File: src/rtl/synth_pkg.sv
// Shared constants and encodings for the synth voice allocator.
// Holds the octave-0 period table plus voice/FSM state encodings.
// No logic; imported by voice_alloc and key_period.
package synth_pkg;

  // Octave-0 oscillator periods, C..B; A (index 9) is 2048000 so key 69 gives 64000.
  localparam logic [31:0] NOTE_TOP [0:11] = '{
    32'd3444312, 32'd3250997, 32'd3068533, 32'd2896309,
    32'd2733752, 32'd2580318, 32'd2435496, 32'd2298802,
    32'd2169780, 32'd2048000, 32'd1933057, 32'd1824560
  };

  typedef enum logic [1:0] {
    V_FREE      = 2'd0,
    V_ACTIVE    = 2'd1,
    V_RELEASING = 2'd2
  } vstate_t;

  typedef enum logic [1:0] {
    S_IDLE   = 2'd0,
    S_LOOKUP = 2'd1,
    S_STEAL  = 2'd2,
    S_ISSUE  = 2'd3
  } fsm_t;

endpackage

File: src/rtl/key_period.sv
// Converts a 7-bit key number to its 32-bit oscillator period.
// Purely combinational, zero latency.
// No handshake; output follows input.
module key_period
  import synth_pkg::*;
(
  input  logic [6:0]  i_key,
  output logic [31:0] o_period
);

  logic [3:0] w_oct;
  logic [3:0] w_n;

  // Each octave up halves the period, so shift the octave-0 entry right.
  assign w_oct    = 4'(i_key / 7'd12);
  assign w_n      = 4'(i_key % 7'd12);
  assign o_period = NOTE_TOP[w_n] >> w_oct;

endmodule

File: src/rtl/voice_alloc.sv
// Polyphonic voice allocator: maps key on/off events onto NVOICES notebank voices.
// Latency: pulse 2 cycles after handshake (3 when a voice is stolen); ready again 1 cycle later.
// Backpressure: ev_ready is low from handshake until the event has fully issued.
module voice_alloc
  import synth_pkg::*;
#(
  parameter int NVOICES = 4
)
(
  input  logic                   clk_slow,
  input  logic                   rst_b,
  input  logic                   ev_valid,
  output logic                   ev_ready,
  input  logic                   ev_on,
  input  logic [6:0]             ev_key,
  output logic [NVOICES-1:0]     note_on,
  output logic [NVOICES-1:0]     note_off,
  output logic [32*NVOICES-1:0]  period,
  input  logic [NVOICES-1:0]     voice_done,
  output logic [NVOICES-1:0]     voice_busy
);

  localparam int IW = $clog2(NVOICES);

  fsm_t               r_state;
  fsm_t               w_next;
  logic               r_ev_on;
  logic [6:0]         r_ev_key;
  logic [IW-1:0]      r_tgt;
  vstate_t            r_vs     [NVOICES];
  logic [6:0]         r_vkey   [NVOICES];
  logic [7:0]         r_age    [NVOICES];
  logic [31:0]        r_period [NVOICES];
  logic [NVOICES-1:0] r_note_on;
  logic [NVOICES-1:0] r_note_off;

  logic [31:0]        w_period;
  logic [IW-1:0]      w_tgt;
  logic               w_need_steal;
  logic               w_off_hit;
  logic               w_ready;
  logic               w_do_steal;
  logic               w_do_issue;
  logic [IW-1:0]      w_issue_tgt;

  key_period u_key_period (
    .i_key    (r_ev_key),
    .o_period (w_period)
  );

  // Target selection from the latched event: retrigger, free, oldest releasing, oldest active.
  always_comb begin
    logic          hit_same, hit_free, hit_rel, hit_act, hit_off;
    logic [IW-1:0] w_same_idx, w_free_idx, w_rel_idx, w_act_idx, w_off_idx;
    logic [7:0]    w_rel_age, w_act_age;
    hit_same = 1'b0; hit_free = 1'b0; hit_rel = 1'b0; hit_act = 1'b0; hit_off = 1'b0;
    w_same_idx = '0; w_free_idx = '0; w_rel_idx = '0; w_act_idx = '0; w_off_idx = '0;
    w_rel_age = '0; w_act_age = '0;
    for (int i = 0; i < NVOICES; i++) begin
      if (r_vs[i] != V_FREE && r_vkey[i] == r_ev_key && !hit_same) begin
        hit_same = 1'b1; w_same_idx = IW'(i);
      end
      if (r_vs[i] == V_FREE && !hit_free) begin
        hit_free = 1'b1; w_free_idx = IW'(i);
      end
      // Strict '>' keeps the lowest index on an age tie.
      if (r_vs[i] == V_RELEASING && (!hit_rel || r_age[i] > w_rel_age)) begin
        hit_rel = 1'b1; w_rel_idx = IW'(i); w_rel_age = r_age[i];
      end
      if (r_vs[i] == V_ACTIVE && (!hit_act || r_age[i] > w_act_age)) begin
        hit_act = 1'b1; w_act_idx = IW'(i); w_act_age = r_age[i];
      end
      if (r_vs[i] == V_ACTIVE && r_vkey[i] == r_ev_key && !hit_off) begin
        hit_off = 1'b1; w_off_idx = IW'(i);
      end
    end
    w_tgt        = '0;
    w_need_steal = 1'b0;
    w_off_hit    = hit_off;
    if (!r_ev_on)     w_tgt = w_off_idx;
    else if (hit_same) w_tgt = w_same_idx;
    else if (hit_free) w_tgt = w_free_idx;
    else if (hit_rel)  w_tgt = w_rel_idx;
    else begin
      w_tgt        = w_act_idx;
      w_need_steal = 1'b1;
    end
  end

  // FSM state register.
  always_ff @(posedge clk_slow) begin
    if (!rst_b) r_state <= S_IDLE;
    else        r_state <= w_next;
  end

  // FSM next-state logic.
  always_comb begin
    w_next = r_state;
    case (r_state)
      S_IDLE:   if (ev_valid && w_ready) w_next = S_LOOKUP;
      S_LOOKUP: w_next = (r_ev_on && w_need_steal) ? S_STEAL : S_ISSUE;
      S_STEAL:  w_next = S_ISSUE;
      S_ISSUE:  w_next = S_IDLE;
      default:  w_next = S_IDLE;
    endcase
  end

  // FSM outputs; pulses are registered on the edge entering STEAL/ISSUE so they show in that cycle.
  always_comb begin
    w_ready     = rst_b && (r_state == S_IDLE);
    w_do_steal  = (r_state == S_LOOKUP) && r_ev_on && w_need_steal;
    w_do_issue  = ((r_state == S_LOOKUP) && !(r_ev_on && w_need_steal)) || (r_state == S_STEAL);
    w_issue_tgt = (r_state == S_STEAL) ? r_tgt : w_tgt;
  end

  // Latch the event at the handshake and the chosen voice at the end of LOOKUP.
  always_ff @(posedge clk_slow) begin
    if (!rst_b) begin
      r_ev_on  <= 1'b0;
      r_ev_key <= '0;
      r_tgt    <= '0;
    end else begin
      if (ev_valid && w_ready) begin
        r_ev_on  <= ev_on;
        r_ev_key <= ev_key;
      end
      if (r_state == S_LOOKUP) r_tgt <= w_tgt;
    end
  end

  // Voice table: frees on done, then the issue update overrides its target voice.
  always_ff @(posedge clk_slow) begin
    if (!rst_b) begin
      r_note_on  <= '0;
      r_note_off <= '0;
      for (int i = 0; i < NVOICES; i++) begin
        r_vs[i]     <= V_FREE;
        r_vkey[i]   <= '0;
        r_age[i]    <= '0;
        r_period[i] <= '0;
      end
    end else begin
      r_note_on  <= '0;
      r_note_off <= '0;
      for (int i = 0; i < NVOICES; i++) begin
        if (r_vs[i] == V_RELEASING && voice_done[i]) r_vs[i] <= V_FREE;
      end
      if (w_do_steal) r_note_off[w_tgt] <= 1'b1;
      if (w_do_issue) begin
        if (r_ev_on) begin
          for (int i = 0; i < NVOICES; i++) begin
            if (IW'(i) != w_issue_tgt && r_vs[i] != V_FREE && r_age[i] != 8'hFF)
              r_age[i] <= r_age[i] + 8'd1;
          end
          r_note_on[w_issue_tgt] <= 1'b1;
          r_period[w_issue_tgt]  <= w_period;
          r_vs[w_issue_tgt]      <= V_ACTIVE;
          r_vkey[w_issue_tgt]    <= r_ev_key;
          r_age[w_issue_tgt]     <= '0;
        end else if (w_off_hit) begin
          r_note_off[w_issue_tgt] <= 1'b1;
          r_vs[w_issue_tgt]       <= V_RELEASING;
        end
      end
    end
  end

  assign ev_ready = w_ready;
  assign note_on  = r_note_on;
  assign note_off = r_note_off;

  for (genvar g = 0; g < NVOICES; g++) begin : g_out
    assign period[32*g +: 32] = r_period[g];
    assign voice_busy[g]      = (r_vs[g] != V_FREE);
  end

endmodule

File: config.mk
export PLATFORM = ihp-sg13g2
export DESIGN_NAME = voice_alloc
export DESIGN_NICKNAME = d
export VERILOG_FILES = /design/src/rtl/synth_pkg.sv /design/src/rtl/key_period.sv /design/src/rtl/voice_alloc.sv
export SDC_FILE = /design/constraint.sdc
export NUM_CORES = 1
export LEC_CHECK = 0
export BUFFER_PORTS_ARGS = -buffer_cell sg13g2_buf_2
export CORE_ASPECT_RATIO = 1.2
export CORE_MARGIN = 18
export CORE_UTILIZATION = 45
export CTS_CLUSTER_DIAMETER = 50
export DETAILED_ROUTE_END_ITERATION = 8
export GPL_TIMING_DRIVEN = 0
export HOLD_SLACK_MARGIN = 0.1
export PLACE_DENSITY = 0.74
export SLEW_MARGIN = 20
export SYNTH_ARGS = -nofsm -noshare
export SYNTH_HDL_FRONTEND = slang
export SYNTH_SLANG_ARGS = --single-unit
File: constraint.sdc
create_clock -name clk_slow -period 3.75 [get_ports clk_slow]
set_clock_uncertainty 0.1 [all_clocks]
set_input_delay 1.125 -clock clk_slow [delete_from_list [all_inputs] [get_ports clk_slow]]
set_output_delay 1.125 -clock clk_slow [all_outputs]
set_load 0.01 [all_outputs]
==> flow_metrics.py, run 1 <==
metrics = {
    "floorplanning": {
        "dieArea_mm2": 0.0763,
        "fp.dieH_um": 299,
        "die_w_um": 255,
        "rows": 69,
        "core_mm2": 0.0571,
        "io_pins": 156,
        "n_tap_cell": 0,
        "initial_core_util_pct": 45.4,
    },
    "yosys": {
        "yosysTopAreaCell": "dfrbpq_1",
        "synth.area.top_cells": "dfrbpq_1, o21ai_1, nand2_1",
        "synth_cells": 2029,
        "syn_area_mm2": 0.0259,
        "synth_seq_cells": 176,
        "synth_flop_cell": "dfrbpq_1",
        "ys_seq_area_share_pct": 33.3,
        "synthDistinctLibCells": 40,
        "avgSynthCellArea_um2": 12.8,
        "synthDominantCellAreaShare_pct": 33.3,
        "yosysWarnings": 1,
    },
    "global_routing": {
        "metal2_usage_pct": 36.8,
        "gr-usage-metal4_pct": 3.08,
        "busiest_layer": "Metal2",
        "antenna_found_initial": 0,
        "track_usage_pct": 13.8,
        "overflow": 0,
        "grt_pass1_vias": 16100,
        "use_metal3_pct": 17.7,
        "grt_max_degree": 17,
        "grt_pass1_wl_mm": 121,
    },
    "finish": {
        "fillerInstances": 2867,
        "nets": 2710,
        "layout.cells.most_common": "buf_1",
        "area_delta_synth_final_pct": 38.7,
        "diodes": 0,
        "final_util_pct": 63.0,
        "drive_above_1_share_pct": 18.5,
        "most-common-layout-cells": "buf_1, o21ai_1, nand2_1",
    },
    "critical_path": {
        "critPathMaxStageDelay_ns": 0.28,
        "reg2reg_depth": 32,
        "worstPathRequired_ns": 3.90,
        "crit_top_cell": "buf_16",
        "end_kind": "register",
        "arrival_ns": 4.28,
        "crit-reg2reg-launch": "r_age[1][2]$_SDFFE_PP0P_",
        "crit_path_end": "r_age[0][4]$_SDFFE_PP0P_",
        "cp_max_fo": 8,
        "critPathKind": "reg -> reg",
        "r2r-end": "r_age[0][4]$_SDFFE_PP0P_",
        "slowest_stage": "and4_2",
        "reg2reg_slack_ns": -0.38,
        "crit_start": "r_age[1][2]$_SDFFE_PP0P_",
        "crit_path_start_kind": "register",
    },
    "place": {
        "port_buffers": 114,
        "hpwl_mm": 61.9,
        "place.gp.congestion": 0.567,
    },
    "cts": {
        "cts_made_buffers": 49,
        "insertion_delay_ns": 0.38,
        "clockBufferDepth": 3,
        "cts.sink_count": 176,
        "cts_tree": "built",
        "cts_root_buf": "buf_8",
        "h-tree-depth": 5,
        "hold_buffers": 0,
        "clk_pin_slew_ns": 0.03,
    },
    "routing": {
        "metal2_length_mm": 41.6,
        "route.metal3.wl_mm": 31.2,
        "drtPass1Iterations": 5,
        "drtIter0Drc": 2059,
        "ant_nets": 0,
        "vias_per_cell": 6.75,
        "metal4_length_mm": 14.5,
        "vias": 18300,
        "wl_per_cell_um": 32.3,
        "route.detailed.drc": 0,
        "wl_mm": 87.4,
    },
    "power_and_ir_drop": {
        "power_w": 0.00544,
        "clkPwrFrac_pct": 36.0,
        "ir_worst_vdd_uv": 4170,
        "p_sw_w": 0.00127,
        "sw_frac_of_total_pct": 23.3,
        "combPwrFrac_pct": 16.8,
        "sequentialPowerShare_pct": 47.2,
        "power_density_mw_per_mm2": 151,
        "p_int_w": 0.00417,
        "p_leak_nw": 1630,
    },
    "timing": {
        "relSlewSlack_pct": 75.3,
        "min_period_ns": 4.13,
        "finalCritPeriodShare_pct": 110,
        "hold-worst-slack_ns": 0.196,
        "setup_viol": 165,
        "slew_viol_final": 0,
        "fmax_ghz": 0.242,
        "tightestPinTransition_ns": 0.619,
        "finalHoldViolations": 0,
        "drv_fanout": 1,
        "setup_slack_ns": -0.382,
        "rsz0062_at_grt": "true",
    },
    "outcome": {
        "violations": "fanout limit, setup timing",
        "status": "complete, but fails checks",
    },
    "flow_run": {
        "maxCapViolCount": 0,
    },
    "min_path": {
        "worstHoldPathType": "reg -> reg",
    },
}
-- metal layers --
| metal | share of wire (%) | up-vias |
|---|---|---|
| Metal5 | 0.27 | - |
| Metal3 | 36 | 1748 |
| Metal4 | 17 | 51 |
| Metal2 | 48 | 8381 |
| Metal1 | - | 8107 |
-- how the worst min path moves through the flow --
| stage | startpoint | end | slack (ns) | cells past startpoint |
|---|---|---|---|---|
| final | r_period[0][17]$_SDFFCE_PN0P_ | r_period[0][17]$_SDFFCE_PN0P_ | 0.20 | 2 |
| after global routing | r_period[2][17]$_SDFFCE_PN0P_ | r_period[2][17]$_SDFFCE_PN0P_ | 0.21 | 2 |
| after CTS | r_vkey[1][1]$_SDFFCE_PN0P_ | r_vkey[1][1]$_SDFFCE_PN0P_ | 0.20 | 2 |
| after detailed placement | r_period[3][15]$_DFFE_PP_ | r_period[3][15]$_DFFE_PP_ | 0.19 | 2 |
| after global placement | r_period[1][15]$_SDFFCE_PN0P_ | r_period[1][15]$_SDFFCE_PN0P_ | 0.18 | 2 |
| after floorplan | r_vkey[1][1]$_SDFFCE_PN0P_ | r_vkey[1][1]$_SDFFCE_PN0P_ | 0.17 | 2 |
-- power groups by stage --
stage          sequential, W  combinational, W  clock [W]
2_1_floorplan        0.00259          0.000533          0
3_3_place_gp         0.00259          0.000723          0
3_5_place_dp         0.00259          0.000781          0
4_1_cts              0.00257          0.000830    0.00194
5_1_grt              0.00257          0.000976    0.00204
6_report             0.00257          0.000915    0.00196
-- synth_stat cells, types with 20 or more instances --
library cell    n
nor3_1         53
buf_4          35
inv_1          92
xor2_1         20
buf_2          31
nand2_1       300
nand2b_1       49
nor2b_1        34
nand3_1        72
buf_8          23
a21oi_1       133
xnor2_1        39
dfrbpq_1      176
a22oi_1        49
mux2_1         35
o21ai_1       310
buf_1         198
and2_1         39
nand4_1        20
nor2_1        150
a21o_1         35
a221oi_1       48
-- metrics by stage --
step	cells	instance area (um^2)	setup slack (ns)	TNS, ns
after CTS	2667	34400	-0.212	-20.45
final	2709	36000	-0.382	-48.69
after floorplan	2243	27500	0.315	0
after global placement	2357	28500	-0.0857	-2.62
after global routing	2709	36000	-0.583	-81.46
after detailed placement	2512	29600	-1.64	-224.67
-- layout make-up --
type / instances / area [um^2] / share of cell area (%)
buffer: 271 / 3050 / 8.48
clock buffer: 49 / 1500 / 4.18
clock inverter: 16 / 87.1 / 0.242
inverter: 96 / 564 / 1.57
multi-input combinational: 1466 / 14400 / 40.0
sequential: 176 / 8630 / 24.0
tie: 216 / 1570 / 4.36
timing repair buffer: 419 / 6160 / 17.1
-- critical path: cells and delay by family (launching register included) --
family / cells / cell delay, ns
AOI/OAI and AO/OA: 7 / 0.85
buffers and inverters: 16 / 1.51
DFF: 1 / 0.18
muxes: 1 / 0.17
and+or+nand+nor: 8 / 1.19
-- state kept, by name, indices dropped and copies added (netlist names) --
signal / count
r_vs: 8
r_vkey: 28
r_ev_on: 1
r_state: 2
note_off: 4
r_period: 88
r_age: 32
r_tgt: 2
r_ev_key: 7
note_on: 4
-- timing repair --
action / in CTS / in global routing
setup buffers: 101 / 61
endpoints found under the setup margin: 166 / 166
pin swaps: 82 / 81
gates resized for setup: 308 / 174
-- cell families (layout without fill, tap and decap cells) --
group                     after synthesis  in the layout  synth area share, %
AOI/OAI and AO/OA                     579            579                 22.2
xor gates and xnor gates               59             59                 3.30
muxes                                  37             37                 2.60
other                                   2            216               0.0560
and+or+nand+nor                       791            791                 25.5
buffers and inverters                 385            851                 13.1
DFF                                   176            176                 33.3
(Power assumes the default switching activity.)
==> inputs of run 2 (changes only) <==
--- a/config.mk
+++ b/config.mk
@@ -8,12 +8,12 @@
 export BUFFER_PORTS_ARGS = -buffer_cell sg13g2_buf_2
 export CORE_ASPECT_RATIO = 1.2
 export CORE_MARGIN = 18
-export CORE_UTILIZATION = 45
+export CORE_UTILIZATION = 60
 export CTS_CLUSTER_DIAMETER = 50
 export DETAILED_ROUTE_END_ITERATION = 8
 export GPL_TIMING_DRIVEN = 0
 export HOLD_SLACK_MARGIN = 0.1
-export PLACE_DENSITY = 0.74
+export PLACE_DENSITY = 0.92
 export SLEW_MARGIN = 20
 export SYNTH_ARGS = -nofsm -noshare
 export SYNTH_HDL_FRONTEND = slang
==> run 2 against run 1 <==
Compared with the run above: the run ends with DRC, fanout limit, setup timing unresolved; non-clock buffer count rose by 18; highest routed layer unchanged; critical path type unchanged; cell area up 1.5%; largest cell class unchanged; sequential cell count unchanged; largest power group unchanged; routed wire length is 41% higher; combinational power grew 18%; sequential power is essentially flat; via count is 26% higher; power grew 5.5%; register-to-register slack worse by 0.64 ns; worst setup slack got worse by 0.64 ns.
==> flow_metrics.py, run 2 (synthesis results as in run 1) <==
metrics = {
    "critical_path": {
        "worstPathRequired_ns": 3.83,
        "critPathKind": "reg -> reg",
        "cp_max_fo": 8,
        "end_kind": "register",
        "crit-reg2reg-launch": "r_age[1][0]$_SDFFE_PP0P_",
        "reg2reg_depth": 33,
        "r2r-end": "r_period[1][19]$_SDFFCE_PN0P_",
        "reg2reg_slack_ns": -1.03,
        "arrival_ns": 4.86,
        "slowest_stage": "o21ai_1",
        "critPathMaxStageDelay_ns": 0.38,
        "crit_top_cell": "buf_16",
        "crit_path_start_kind": "register",
    },
    "cts": {
        "cts_tree": "built",
        "h-tree-depth": 5,
        "cts_root_buf": "buf_8",
        "clk_pin_slew_ns": 0.05,
        "insertion_delay_ns": 0.43,
        "cts_made_buffers": 49,
        "hold_buffers": 0,
        "cts.sink_count": 176,
        "clockBufferDepth": 3,
    },
    "power_and_ir_drop": {
        "clkPwrFrac_pct": 36.5,
        "sequentialPowerShare_pct": 44.7,
        "p_leak_nw": 838,
        "sw_frac_of_total_pct": 27.0,
        "p_int_w": 0.00419,
        "ir_worst_vdd_uv": 9730,
        "power_density_mw_per_mm2": 157,
        "combPwrFrac_pct": 18.9,
        "p_sw_w": 0.00155,
    },
    "floorplanning": {
        "die_w_um": 226,
        "initial_core_util_pct": 60.5,
        "rows": 60,
        "dieArea_mm2": 0.0595,
        "core_mm2": 0.0429,
        "fp.dieH_um": 264,
        "n_tap_cell": 0,
        "io_pins": 156,
    },
    "routing": {
        "route.metal3.wl_mm": 38.1,
        "drtIter0Drc": 4595,
        "vias": 23000,
        "route.detailed.drc": 134,
        "wl_mm": 124,
        "ant_nets": 0,
        "vias_per_cell": 8.43,
        "metal2_length_mm": 43.3,
        "drtPass1Iterations": 9,
        "wl_per_cell_um": 45.4,
        "metal4_length_mm": 38.6,
    },
    "outcome": {
        "status": "complete, but fails checks",
        "violations": "DRC, fanout limit, setup timing",
    },
    "timing": {
        "setup_slack_ns": -1.03,
        "relSlewSlack_pct": 69.3,
        "fmax_ghz": 0.209,
        "setup_viol": 166,
        "slew_viol_final": 0,
        "drv_fanout": 1,
        "tightestPinTransition_ns": 0.770,
        "finalCritPeriodShare_pct": 127,
        "min_period_ns": 4.78,
        "rsz0062_at_grt": "true",
        "finalHoldViolations": 0,
    },
    "place": {
        "hpwl_mm": 60.4,
        "place.gp.congestion": 0.582,
        "port_buffers": 114,
        "dp.cells": 2512,
    },
    "finish": {
        "final_util_pct": 85.1,
        "reg.largest.list": "r_period: 88 flops, r_age: 32 flops, r_vkey: 28 flops",
        "area_delta_synth_final_pct": 40.7,
        "regMostFlops": "r_period",
        "layout.cells.most_common": "buf_1",
        "diodes": 0,
        "nets": 2728,
        "stdcell_count": 2727,
        "fillerInstances": 1163,
        "drive_above_1_share_pct": 19.3,
        "largest_reg_flops": 88,
        "most-common-layout-cells": "buf_1, o21ai_1, nand2_1",
    },
    "global_routing": {
        "grt_max_degree": 17,
        "grt_pass1_vias": 18700,
        "overflow": 0,
        "antenna_found_initial": 0,
        "grt_pass1_wl_mm": 152,
        "track_usage_pct": 22.9,
    },
    "min_path": {
        "min_to": "r_period[2][18]$_SDFFCE_PN0P_",
        "hold_depth": 2,
        "worstHoldPathType": "reg -> reg",
        "min_from": "r_period[2][18]$_SDFFCE_PN0P_",
    },
    "flow_run": {
        "maxCapViolCount": 0,
    },
}
==> run 2: changes by cell type in the layout (fill, tap and decap cells not counted), moves of 3 or more <==
| cell | delta |
|---|---|
| nand2_1 | -13 |
| nand2_2 | +13 |
| buf_1 | +10 |
| buf_16 | +9 |
| a21oi_1 | +5 |
| a21oi_2 | -5 |
| buf_2 | -4 |
| mux2_1 | -3 |
| mux2_2 | +3 |
==> run 2: through the flow <==
step	hold slack [ns]	TNS, ns	setup slack [ns]	total power, W	area, um^2
after floorplan	0.175	0	0.315	0.00312	27500
after CTS	0.197	-24.94	-0.241	0.00534	35100
after detailed placement	0.188	-205.22	-1.50	0.00336	29600
final	0.213	-135.21	-1.03	0.00574	36500
after global placement	0.183	-0.115	-0.0206	0.00330	28500
after global routing	0.223	-140.28	-1.04	0.00579	36500
==> run 2: critical path: cells and delay by family, from the launching register on <==
family	cells	cell delay (ns)
xor+xnor	1	0.18
buf+inv	16	1.54
flops	1	0.22
compound gates	10	1.43
mux	2	0.37
simple gates	4	0.64
==> run 2: cell type report <==
cell class	count	area, um^2	share of cell area [%]
Inverter	96	562	1.54
Clock inverter	16	87.1	0.239
Clock buffer	49	1500	4.12
Timing Repair Buffer	439	6710	18.4
Buffer	269	3000	8.22
Multi-Input combinational cell	1466	14400	39.6
Sequential cell	176	8630	23.6
Tie cell	216	1570	4.30
==> run 2: timing repair <==
item	in CTS	in global routing
setup buffers	105	70
pin swaps	97	84
setup endpoints to repair	166	166
resized for setup	378	132
==> run 2: worst max path at each step <==
stage                              from                            end  cells after the start
5_1_grt        r_age[1][0]$_SDFFE_PP0P_  r_period[1][19]$_SDFFCE_PN0P_                     33
6_report       r_age[1][0]$_SDFFE_PP0P_  r_period[1][19]$_SDFFCE_PN0P_                     33
3_3_place_gp   r_vs[0][1]$_SDFFCE_PN0P_  r_period[2][15]$_SDFFCE_PN0P_                     25
4_1_cts        r_vs[0][1]$_SDFFCE_PN0P_       r_age[0][2]$_SDFFE_PP0P_                     34
3_5_place_dp   r_age[0][3]$_SDFFE_PP0P_  r_period[0][14]$_SDFFCE_PN0P_                     32
2_1_floorplan  r_vs[0][1]$_SDFFCE_PN0P_       r_age[0][2]$_SDFFE_PP0P_                     28
==> run 2: power groups by stage <==
stage          Sequential (W)  Clock (W)  Combinational (W)
6_report              0.00257    0.00209            0.00108
5_1_grt               0.00257    0.00213            0.00109
4_1_cts               0.00257    0.00194           0.000838
3_5_place_dp          0.00259          0           0.000769
3_3_place_gp          0.00259          0           0.000705
2_1_floorplan         0.00259          0           0.000533
==> run 2: metal layers <==
metal	vias up	share of wire (%)	global-route usage (%)
Metal3	3984	31	26.3
Metal1	8121	-	-
Metal4	921	31	14.8
Metal5	-	3.1	0.0349
Metal2	9967	35	55.8
==> inputs of run 3 (changes only) <==
==> constraint.sdc (replaced) <==
create_clock -name clk_slow -period 5.9 [get_ports clk_slow]
set_clock_uncertainty 0.1 [all_clocks]
set_input_delay 1.77 -clock clk_slow [delete_from_list [all_inputs] [get_ports clk_slow]]
set_output_delay 1.77 -clock clk_slow [all_outputs]
set_load 0.01 [all_outputs]
==> run 3 against run 2 <==
Compared with the run above: the run ends with fanout limit unresolved; highest routed layer unchanged; combinational power fell by 51%; largest cell class unchanged; clock-buffer cell count did not move; first-iteration DRC count is 56% lower; critical path type unchanged.
==> flow_metrics.py, run 3 (synthesis results as in run 1) <==
metrics = {
    "timing": {
        "hold-worst-slack_ns": 0.197,
        "final.setup.tns_ns": 0,
        "finalHoldViolations": 0,
        "drv_fanout": 1,
        "rsz0062_at_grt": "false",
        "fmax_ghz": 0.184,
        "slew_viol_final": 0,
        "tightestPinTransition_ns": 0.684,
        "relSlewSlack_pct": 72.7,
        "finalCritPeriodShare_pct": 92.3,
        "setup_viol": 0,
        "min_period_ns": 5.44,
    },
    "critical_path": {
        "worstPathRequired_ns": 6.03,
        "critPathKind": "reg -> reg",
        "reg2reg_slack_ns": 0.46,
        "cp_max_fo": 8,
        "crit_top_cell": "buf_1",
        "critPathMaxStageDelay_ns": 0.29,
        "slowest_stage": "a221oi_1",
        "crit-reg2reg-launch": "r_age[0][3]$_SDFFE_PP0P_",
        "crit_path_end": "r_period[1][19]$_SDFFCE_PN0P_",
        "reg2reg_depth": 33,
        "crit_path_start_kind": "register",
        "r2r-end": "r_period[1][19]$_SDFFCE_PN0P_",
        "arrival_ns": 5.57,
        "crit_start": "r_age[0][3]$_SDFFE_PP0P_",
        "end_kind": "register",
    },
    "place": {
        "hpwl_mm": 60.4,
        "port_buffers": 114,
        "dpl_cell_area_mm2": 0.0296,
        "place.gp.congestion": 0.582,
    },
    "power_and_ir_drop": {
        "p_int_w": 0.00261,
        "sequentialPowerShare_pct": 48.1,
        "sw_frac_of_total_pct": 22.9,
        "ir_worst_vdd_uv": 2480,
        "power_density_mw_per_mm2": 109,
        "combPwrFrac_pct": 15.5,
        "p_leak_nw": 931,
        "power_w": 0.00339,
        "p_sw_w": 0.000777,
        "clkPwrFrac_pct": 36.4,
    },
    "cts": {
        "cts_root_buf": "buf_8",
        "hold_buffers": 0,
        "cts_made_buffers": 49,
        "clk_pin_slew_ns": 0.03,
        "h-tree-depth": 5,
        "cts_tree": "built",
        "postCtsSetupBuffers": 0,
        "clockBufferDepth": 3,
        "cts.repair.resized": 0,
        "cts.sink_count": 176,
        "insertion_delay_ns": 0.37,
    },
    "floorplanning": {
        "n_tap_cell": 0,
        "fp.dieH_um": 264,
        "die_w_um": 226,
        "core_mm2": 0.0429,
        "initial_core_util_pct": 60.5,
        "rows": 60,
        "dieArea_mm2": 0.0595,
        "io_pins": 156,
    },
    "finish": {
        "largest_reg_flops": 88,
        "layout.cells.most_common": "buf_1",
        "most-common-layout-cells": "buf_1, o21ai_1, nand2_1",
        "reg.largest.list": "r_period: 88 flops, r_age: 32 flops, r_vkey: 28 flops",
        "nets": 2578,
        "regMostFlops": "r_period",
        "design_area_mm2": 0.0312,
        "area_delta_synth_final_pct": 20.5,
        "drive_above_1_share_pct": 10.6,
        "final_util_pct": 72.8,
        "diodes": 0,
    },
    "global_routing": {
        "track_usage_pct": 17.0,
        "grt_pass1_vias": 16100,
        "antenna_found_initial": 0,
        "overflow": 0,
        "grt_max_degree": 17,
        "grt_pass1_wl_mm": 117,
    },
    "routing": {
        "metal4_length_mm": 14.8,
        "metal2_length_mm": 34.6,
        "ant_nets": 0,
        "drtPass1Iterations": 5,
        "route.detailed.drc": 0,
        "route.metal3.wl_mm": 28.3,
        "drtIter0Drc": 2043,
        "wl_per_cell_um": 30.3,
        "wl_mm": 78.0,
        "vias": 17700,
        "vias_per_cell": 6.86,
    },
    "min_path": {
        "worstHoldPathType": "reg -> reg",
    },
    "outcome": {
        "status": "complete, but fails checks",
        "violations": "fanout limit",
    },
    "flow_run": {
        "maxCapViolCount": 0,
    },
}
## run 3: power by group through the flow
stage               Combinational [W]  Sequential, W  Clock (W)
floorplan                    0.000339        0.00165          0
global placement             0.000448        0.00165          0
detailed placement           0.000489        0.00165          0
CTS                          0.000496        0.00163    0.00123
global route                 0.000562        0.00163    0.00129
finish                       0.000526        0.00163    0.00123
## run 3: per-layer routing
layer / vias to the layer above / global-route usage (%) / share of wire [%]
Metal5: - / 0 / 0.44
Metal4: 61 / 6.02 / 19
Metal3: 1826 / 21.4 / 36
Metal2: 7943 / 43.9 / 44
Metal1: 7836 / - / -
## run 3: critical path, delay by kind of cell, from the launching register on
| kind | cells | cell delay, ns |
|---|---|---|
| AO/OA/AOI/OAI | 8 | 1.35 |
| buffers and inverters | 18 | 2.54 |
| flip-flops | 1 | 0.18 |
| multiplexers | 1 | 0.21 |
| AND/OR/NAND/NOR | 6 | 0.92 |
## run 3: cell type report
| class | count | area, um^2 |
|---|---|---|
| Multi-Input combinational cell | 1466 | 13900 |
| Timing Repair Buffer | 269 | 2160 |
| Inverter | 96 | 533 |
| Clock buffer | 49 | 1500 |
| Buffer | 289 | 2860 |
| Clock inverter | 16 | 87.1 |
| Sequential cell | 176 | 8620 |
| Tie cell | 216 | 1570 |
| Fill cell | 1981 | 11700 |
## run 3: worst min-delay path by stage
| stage | depth (start not counted) | end | from |
|---|---|---|---|
| after floorplan | 2 | r_vkey[1][1]$_SDFFCE_PN0P_ | r_vkey[1][1]$_SDFFCE_PN0P_ |
| after global placement | 2 | r_period[3][15]$_DFFE_PP_ | r_period[3][15]$_DFFE_PP_ |
| after detailed placement | 2 | r_vkey[1][1]$_SDFFCE_PN0P_ | r_vkey[1][1]$_SDFFCE_PN0P_ |
| after CTS | 2 | r_vkey[1][4]$_SDFFCE_PN0P_ | r_vkey[1][4]$_SDFFCE_PN0P_ |
| after global routing | 2 | r_period[2][10]$_SDFFCE_PN0P_ | r_period[2][10]$_SDFFCE_PN0P_ |
| final | 2 | r_period[0][16]$_SDFFCE_PN0P_ | r_period[0][16]$_SDFFCE_PN0P_ |
## run 3: per-stage QoR
step,cells,worst slack [ns]
finish,2577,0.457
floorplan,2243,1.86
CTS,2577,0.596
global placement,2357,1.48
detailed placement,2512,0.654
global route,2577,0.218
